**config.mk**
```make
export PLATFORM = asap7
export DESIGN_NAME = mc_ctrl
export DESIGN_NICKNAME = d
export VERILOG_FILES = /design/src/rtl/mc_ctrl_pkg.sv /design/src/rtl/mc_ctrl_decode.sv /design/src/rtl/mc_ctrl.sv
export SDC_FILE = /design/constraint.sdc
export NUM_CORES = 1
export LEC_CHECK = 0
export BUFFER_PORTS_ARGS = -buffer_cell BUFx2_ASAP7_75t_R
export CAP_MARGIN = 25
export CORE_MARGIN = 1
export CORE_UTILIZATION = 36
export CORNER = TC
export CTS_BUF_LIST = BUFx8_ASAP7_75t_R
export DETAILED_ROUTE_END_ITERATION = 16
export GPL_TIMING_DRIVEN = 0
export PLACE_DENSITY_LB_ADDON = 0.1
export SLEW_MARGIN = 5
export SYNTH_ARGS = -nofsm -noshare
export SYNTH_HDL_FRONTEND = slang
export SYNTH_SLANG_ARGS = --single-unit
```
**constraint.sdc**
```tcl
# times in ps, capacitances in fF
create_clock -name clk -period 645 [get_ports clk]
set_input_delay 129 -clock clk [delete_from_list [all_inputs] [get_ports clk]]
set_output_delay 129 -clock clk [all_outputs]
set_load 1 [all_outputs]
```
**src/rtl/mc_ctrl_pkg.sv**
```systemverilog
// Shared encodings for the multi-cycle MIPS control sequencer: FSM states,
// instruction classes, datapath select codes and opcode/funct constants.
package mc_ctrl_pkg;

  typedef enum logic [2:0] {
    S_FETCH = 3'd0,
    S_DCD   = 3'd1,
    S_EXE   = 3'd2,
    S_MEM   = 3'd3,
    S_WB    = 3'd4
  } state_t;

  typedef enum logic [3:0] {
    C_RTYPE   = 4'd0,
    C_ITYPE   = 4'd1,
    C_LOAD    = 4'd2,
    C_STORE   = 4'd3,
    C_BEQ     = 4'd4,
    C_J       = 4'd5,
    C_JAL     = 4'd6,
    C_JR      = 4'd7,
    C_ILLEGAL = 4'd8
  } inst_class_t;

  localparam logic [2:0] ALU_ADD = 3'd0;
  localparam logic [2:0] ALU_SUB = 3'd1;
  localparam logic [2:0] ALU_AND = 3'd2;
  localparam logic [2:0] ALU_OR  = 3'd3;
  localparam logic [2:0] ALU_SLT = 3'd4;

  localparam logic [1:0] NPC_SEQ    = 2'd0;
  localparam logic [1:0] NPC_BRANCH = 2'd1;
  localparam logic [1:0] NPC_JUMP   = 2'd2;
  localparam logic [1:0] NPC_JR     = 2'd3;

  localparam logic [1:0] REG_DST_RT  = 2'd0;
  localparam logic [1:0] REG_DST_RD  = 2'd1;
  localparam logic [1:0] REG_DST_R31 = 2'd2;

  localparam logic [1:0] WD_ALU = 2'd0;
  localparam logic [1:0] WD_DM  = 2'd1;
  localparam logic [1:0] WD_PC  = 2'd2;

  localparam logic [1:0] EXT_ZERO  = 2'd0;
  localparam logic [1:0] EXT_SIGN  = 2'd1;
  localparam logic [1:0] EXT_UPPER = 2'd2;

  localparam logic [5:0] OP_RTYPE = 6'b000000;
  localparam logic [5:0] OP_ADDIU = 6'b001001;
  localparam logic [5:0] OP_ORI   = 6'b001101;
  localparam logic [5:0] OP_LUI   = 6'b001111;
  localparam logic [5:0] OP_LW    = 6'b100011;
  localparam logic [5:0] OP_SW    = 6'b101011;
  localparam logic [5:0] OP_BEQ   = 6'b000100;
  localparam logic [5:0] OP_J     = 6'b000010;
  localparam logic [5:0] OP_JAL   = 6'b000011;

  localparam logic [5:0] F_ADDU = 6'b100001;
  localparam logic [5:0] F_SUBU = 6'b100011;
  localparam logic [5:0] F_AND  = 6'b100100;
  localparam logic [5:0] F_OR   = 6'b100101;
  localparam logic [5:0] F_SLT  = 6'b101010;
  localparam logic [5:0] F_JR   = 6'b001000;

endpackage

```
**src/rtl/mc_ctrl_decode.sv**
```systemverilog
// Combinational instruction decode: op/funct to instruction class plus the
// ALU-side controls (operation, immediate extension, operand B select).
module mc_decode
  import mc_ctrl_pkg::*;
(
  input  logic [5:0]  op,
  input  logic [5:0]  funct,
  output inst_class_t inst_class,
  output logic [2:0]  alu_op,
  output logic [1:0]  ext_op,
  output logic        alu_src
);

  always_comb begin
    inst_class = C_ILLEGAL;
    alu_op     = ALU_ADD;
    ext_op     = EXT_ZERO;
    alu_src    = 1'b0;
    case (op)
      OP_RTYPE: begin
        case (funct)
          F_ADDU: begin inst_class = C_RTYPE; alu_op = ALU_ADD; end
          F_SUBU: begin inst_class = C_RTYPE; alu_op = ALU_SUB; end
          F_AND:  begin inst_class = C_RTYPE; alu_op = ALU_AND; end
          F_OR:   begin inst_class = C_RTYPE; alu_op = ALU_OR;  end
          F_SLT:  begin inst_class = C_RTYPE; alu_op = ALU_SLT; end
          F_JR:   inst_class = C_JR;
          default: inst_class = C_ILLEGAL;
        endcase
      end
      OP_ADDIU: begin
        inst_class = C_ITYPE;
        alu_op     = ALU_ADD;
        ext_op     = EXT_SIGN;
        alu_src    = 1'b1;
      end
      OP_ORI: begin
        inst_class = C_ITYPE;
        alu_op     = ALU_OR;
        ext_op     = EXT_ZERO;
        alu_src    = 1'b1;
      end
      // rs is $0 for lui, so OR-ing the upper-extended immediate yields it unchanged
      OP_LUI: begin
        inst_class = C_ITYPE;
        alu_op     = ALU_OR;
        ext_op     = EXT_UPPER;
        alu_src    = 1'b1;
      end
      OP_LW: begin
        inst_class = C_LOAD;
        alu_op     = ALU_ADD;
        ext_op     = EXT_SIGN;
        alu_src    = 1'b1;
      end
      OP_SW: begin
        inst_class = C_STORE;
        alu_op     = ALU_ADD;
        ext_op     = EXT_SIGN;
        alu_src    = 1'b1;
      end
      OP_BEQ: begin
        inst_class = C_BEQ;
        alu_op     = ALU_SUB;
        ext_op     = EXT_SIGN;
        alu_src    = 1'b0;
      end
      OP_J:    inst_class = C_J;
      OP_JAL:  inst_class = C_JAL;
      default: inst_class = C_ILLEGAL;
    endcase
  end

endmodule

```
**src/rtl/mc_ctrl.sv**
```systemverilog
// Multi-cycle control FSM for the MIPS datapath: steps each instruction
// through FETCH/DCD/EXE/MEM/WB and counts retired instructions.
module mc_ctrl
  import mc_ctrl_pkg::*;
#(
  parameter int CNT_W = 32
) (
  input  logic             clk,
  input  logic             rst,
  input  logic [5:0]       op,
  input  logic [5:0]       funct,
  input  logic             zero,
  input  logic             dm_ready,
  output logic             pc_wr,
  output logic [1:0]       npc_sel,
  output logic             ir_wr,
  output logic             rf_wr,
  output logic [1:0]       reg_dst,
  output logic [1:0]       wd_sel,
  output logic [1:0]       ext_op,
  output logic             alu_src,
  output logic [2:0]       alu_op,
  output logic             dm_rd,
  output logic             dm_wr,
  output logic             illegal,
  output logic [CNT_W-1:0] retired,
  output logic [2:0]       state
);

  state_t      state_q;
  state_t      state_d;
  inst_class_t inst_class;
  logic [2:0]  dec_alu_op;
  logic [1:0]  dec_ext_op;
  logic        dec_alu_src;
  logic        retire;

  mc_decode u_decode (
    .op         (op),
    .funct      (funct),
    .inst_class (inst_class),
    .alu_op     (dec_alu_op),
    .ext_op     (dec_ext_op),
    .alu_src    (dec_alu_src)
  );

  always_ff @(posedge clk) begin
    if (rst) state_q <= S_FETCH;
    else     state_q <= state_d;
  end

  always_comb begin
    state_d = state_q;
    case (state_q)
      S_FETCH: state_d = S_DCD;
      S_DCD: begin
        case (inst_class)
          C_J, C_JAL, C_JR, C_ILLEGAL: state_d = S_FETCH;
          default:                     state_d = S_EXE;
        endcase
      end
      S_EXE: begin
        case (inst_class)
          C_BEQ:          state_d = S_FETCH;
          C_LOAD, C_STORE: state_d = S_MEM;
          default:        state_d = S_WB;
        endcase
      end
      S_MEM: begin
        if (dm_ready) state_d = (inst_class == C_LOAD) ? S_WB : S_FETCH;
      end
      S_WB:    state_d = S_FETCH;
      default: state_d = S_FETCH;
    endcase
  end

  // Memory handshake: dm_rd/dm_wr stay high every MEM cycle until the memory
  // answers dm_ready=1 in a cycle where the request is up; that cycle completes
  // the access (same-cycle ready means zero wait). dm_ready is ignored elsewhere.
  always_comb begin
    pc_wr   = 1'b0;
    npc_sel = NPC_SEQ;
    ir_wr   = 1'b0;
    rf_wr   = 1'b0;
    reg_dst = REG_DST_RT;
    wd_sel  = WD_ALU;
    ext_op  = EXT_ZERO;
    alu_src = 1'b0;
    alu_op  = ALU_ADD;
    dm_rd   = 1'b0;
    dm_wr   = 1'b0;
    illegal = 1'b0;
    if (!rst) begin
      if (state_q == S_EXE || state_q == S_MEM || state_q == S_WB) begin
        ext_op  = dec_ext_op;
        alu_src = dec_alu_src;
        alu_op  = dec_alu_op;
      end
      case (state_q)
        S_FETCH: begin
          ir_wr = 1'b1;
          pc_wr = 1'b1;
        end
        S_DCD: begin
          case (inst_class)
            C_J: begin
              pc_wr   = 1'b1;
              npc_sel = NPC_JUMP;
            end
            // PC already holds PC+4 from FETCH, which is the link value
            C_JAL: begin
              pc_wr   = 1'b1;
              npc_sel = NPC_JUMP;
              rf_wr   = 1'b1;
              reg_dst = REG_DST_R31;
              wd_sel  = WD_PC;
            end
            C_JR: begin
              pc_wr   = 1'b1;
              npc_sel = NPC_JR;
            end
            C_ILLEGAL: illegal = 1'b1;
            default: ;
          endcase
        end
        S_EXE: begin
          if (inst_class == C_BEQ) begin
            pc_wr   = zero;
            npc_sel = NPC_BRANCH;
          end
        end
        S_MEM: begin
          dm_rd = (inst_class == C_LOAD);
          dm_wr = (inst_class == C_STORE);
        end
        S_WB: begin
          rf_wr = 1'b1;
          case (inst_class)
            C_LOAD: begin
              reg_dst = REG_DST_RT;
              wd_sel  = WD_DM;
            end
            C_RTYPE: begin
              reg_dst = REG_DST_RD;
              wd_sel  = WD_ALU;
            end
            default: begin
              reg_dst = REG_DST_RT;
              wd_sel  = WD_ALU;
            end
          endcase
        end
        default: ;
      endcase
    end
  end

  assign retire = (state_q != S_FETCH) && (state_d == S_FETCH);

  always_ff @(posedge clk) begin
    if (rst)         retired <= '0;
    else if (retire) retired <= retired + CNT_W'(1);
  end

  assign state = state_q;

endmodule

```
==> run_results.csv <==
group,metric,value,unit
setup_path,required,516,ps
cts,cts-buffers-inserted,5,
setup_path,worstRegToRegCells,6,
synthesis,yosysTopAreaCellShare,25.96,%
cells_and_area,num-nets-final,423,
cts,holdBufCountCts,0,
placed_design,io_buffer_count,61,
sta,drv_slew,0,
cts,cts_tree,"done",
cts,cts.sinks,35,
power,irDropWorstVdd,0.001285,V
setup_path,path_buf_inv,2,
synthesis,avgSynthCellArea,0.1160,um^2
setup_path,arrival,364,ps
power,p_clk_share,40.4,%
synthesis,synthTopCellsByArea,"DFFHQNx1 26%, OR4x1 6.5%, INVx1 6.0%",
power,pwr-share-comb,16.9,%
setup_path,path_delay_family,"simple AND/OR/NAND/NOR gates",
power,seq_power_share,42.8,%
sta,clock_skew,2.598,ps
floorplan,start_util,36.76,%
synthesis,ys_ff_latch,35,
setup_path,crit_chain,"BUFx6f > XOR2x2 > OR4x1 > OA211x2 > AOI21x1 > AND2x2 > AND5x1 > BUFx2",
cts,cts.clk_slew.worst_paths,16,ps
outcome,status,"complete, no violations",
cells_and_area,instances_no_fill,484,
cells_and_area,num_antenna_cells,0,
drt,via_per_inst,7.302,
hold_path,hold_class,"flop to flop",
floorplan,die_y,12.45,um
setup_path,cp-end-kind,"primary output",
drt,dr.pass1.iters,4,
drt,drtIter0Drc,80,
cells_and_area,layout_commonest_cell,"BUFx2",
floorplan,design.die.area,155.0,um^2
synthesis,synth_seq_area_share,25.96,%
sta,setup_viol,0,
sta,hold_viol_final,0,
placed_design,gp_congestion,0.5518,
cells_and_area,layout_common_cells,"73 x BUFx2, 54 x INVx1, 35 x DFFHQNx1",
global_route,grt_pass1_wl,1635,um
setup_path,cpPeakStageDelay,45,ps
cts,cts_resized,0,
placed_design,dp_hpwl,783.4,um
floorplan,die_w,12.45,um
setup_path,critPathLaunchType,"primary input",
placed_design,dp.cells,476,
setup_path,worst_path_max_delay_cell,"OA211x2",
floorplan,num_rows,38,
hold_path,hold_depth,1,
cts,clk_latency,49,ps
synthesis,synth_cell_types,34,
sta,rsz0062_at_grt,"no",
setup_path,path_max_fanout,10,
floorplan,ios,69,
power,sw_frac_of_total,26.58,%
synthesis,synth_nets,355,
floorplan,design.core.area,106.9,um^2
cells_and_area,syn2layout_area_growth,20.29,%
cells_and_area,fillCellCount,616,
synthesis,ys_warn_count,1,
power,power_density,3260,mW/mm^2
global_route,grt_pass1_vias,3418,
synthesis,netlist_instances,339,
drt,route.detailed.drc,0,
cts,htree_levels,2,
setup_path,critical_path_class,"primary input to primary output",
global_route,grt_use_total,8.240,%
sta,period_share,76.51,%
global_route,grt_overflow,0,
drt,dr_total_vias,3534,
cells_and_area,drive_above_1_share,35.05,%
cts,clockBufferDepth,2,
drt,wl,1028,um
run,cap_violations,0,
synthesis,post_synth_instance_area,39.31,um^2
power,p_leak,44.60,nW
cts,cts_setup_buffers,0,
sta,finalCriticalPeriod,493.5,ps
drt,wl_per_cell,2.124,um
sta,worst_slew_pin_slew,87.53,ps
setup_path,cp.depth,8,
power,intPower,0.1131,mW
global_route,grt_max_degree,12,
cts,cts-root-buf,"BUFx8",
synthesis,yosysTopAreaCell,"DFFHQNx1",
sta,fin_tns_setup,0,ps
power,p_sw,0.04096,mW
drt,final_antenna_net_count,0,
sta,fmax,2.026,GHz
sta,slew_headroom,72.65,%
final cells by class:
type,count,area [um^2],area share [%]
multi-input combinational,225,24.44,51.68
sequential,35,10.21,21.58
timing repair buffer,61,4.447,9.405
inverter,56,2.479,5.242
tap,76,2.216,4.687
buffer,23,2.187,4.625
clock buffer,7,1.225,2.590
clock inverter,1,0.08748,0.1850
path summary, 6_finish.rpt:
path         slack (ps)   startpoint           to
max                 152        op[3]        dm_wr
min                  57   retired[8]   retired[8]
max reg2reg         294  retired[10]  retired[31]
min reg2reg          57   retired[8]   retired[8]
worst register-to-register path, stage delays in order, from the launching register on:
cell      delay, ps
DFFHQNx1         72
OR5x1            56
OR4x1            61
OR3x1            46
OR5x1            59
OAI21x1          16
AND3x2           29
power by group through the flow:
| stage | Combinational [mW] | Clock [mW] | Sequential [mW] |
|---|---|---|---|
| 6_report | 0.0260 | 0.0622 | 0.0659 |
| 4_1_cts | 0.0260 | 0.0625 | 0.0660 |
| 3_3_place_gp | 0.0260 | 0 | 0.0680 |
| 5_1_grt | 0.0272 | 0.0642 | 0.0659 |
| 2_1_floorplan | 0.0200 | 0 | 0.0680 |
| 3_5_place_dp | 0.0260 | 0 | 0.0680 |
logic make-up after synthesis:
logic type,count (synthesis),synth area share (%)
DFF,35,25.96
xor gates and xnor gates,3,1.224
AOI/OAI and AO/OA,79,25.33
buffers and inverters,79,11.87
and+or+nand+nor,143,35.61
metrics by stage:
step | hold slack, ps | area, um^2 | util, % | setup WS, ps | power (mW)
floorplan | 54.15 | 39.31 | - | 180.7 | 0.08795
global placement | 57.00 | 45.97 | 42.99 | 151.8 | 0.09405
detailed placement | 56.77 | 45.97 | 42.99 | 152.1 | 0.09400
CTS | 57.31 | 47.28 | 44.22 | 152.1 | 0.1545
global route | 59.91 | 47.28 | 44.22 | 146.2 | 0.1574
finish | 56.56 | 47.28 | 44.22 | 151.5 | 0.1541
cells in the mapped netlist:
master	count
AND3x2	1
AND5x1	10
NOR3x1	2
NAND2x1	13
OAI21x1	6
DFFHQNx1	35
BUFx3	4
INVx2	2
OR5x1	10
NOR2x1	15
BUFx2	12
AND2x2	8
AOI211x1	10
INVx1	54
OR4x1	25
AND4x1	14
OA21x2	10
AO31x2	5
AOI21x1	5
BUFx6f	5
OR2x2	3
AO32x1	2
AND3x1	24
XNOR2x2	1
NAND3x1	2
OA211x2	16
AO22x1	1
OR3x1	15
AO211x2	2
BUFx4f	2
AO21x1	21
OR4x2	1
XOR2x2	2
AOI221x1	1
registers in the layout, summed over array words and instances (netlist names):
name / cells
retired: 32
state: 3
layer usage:
metal	GRT usage, %	vias to the layer above	wire length (um)
M7	0	-	0
M1	-	1376	-
M6	0	0	0
M2	19.36	1902	431
M4	2.289	47	76
M3	16.04	207	477
M5	2.450	2	42
No activity file was read; power rests on OpenSTA's default activity.
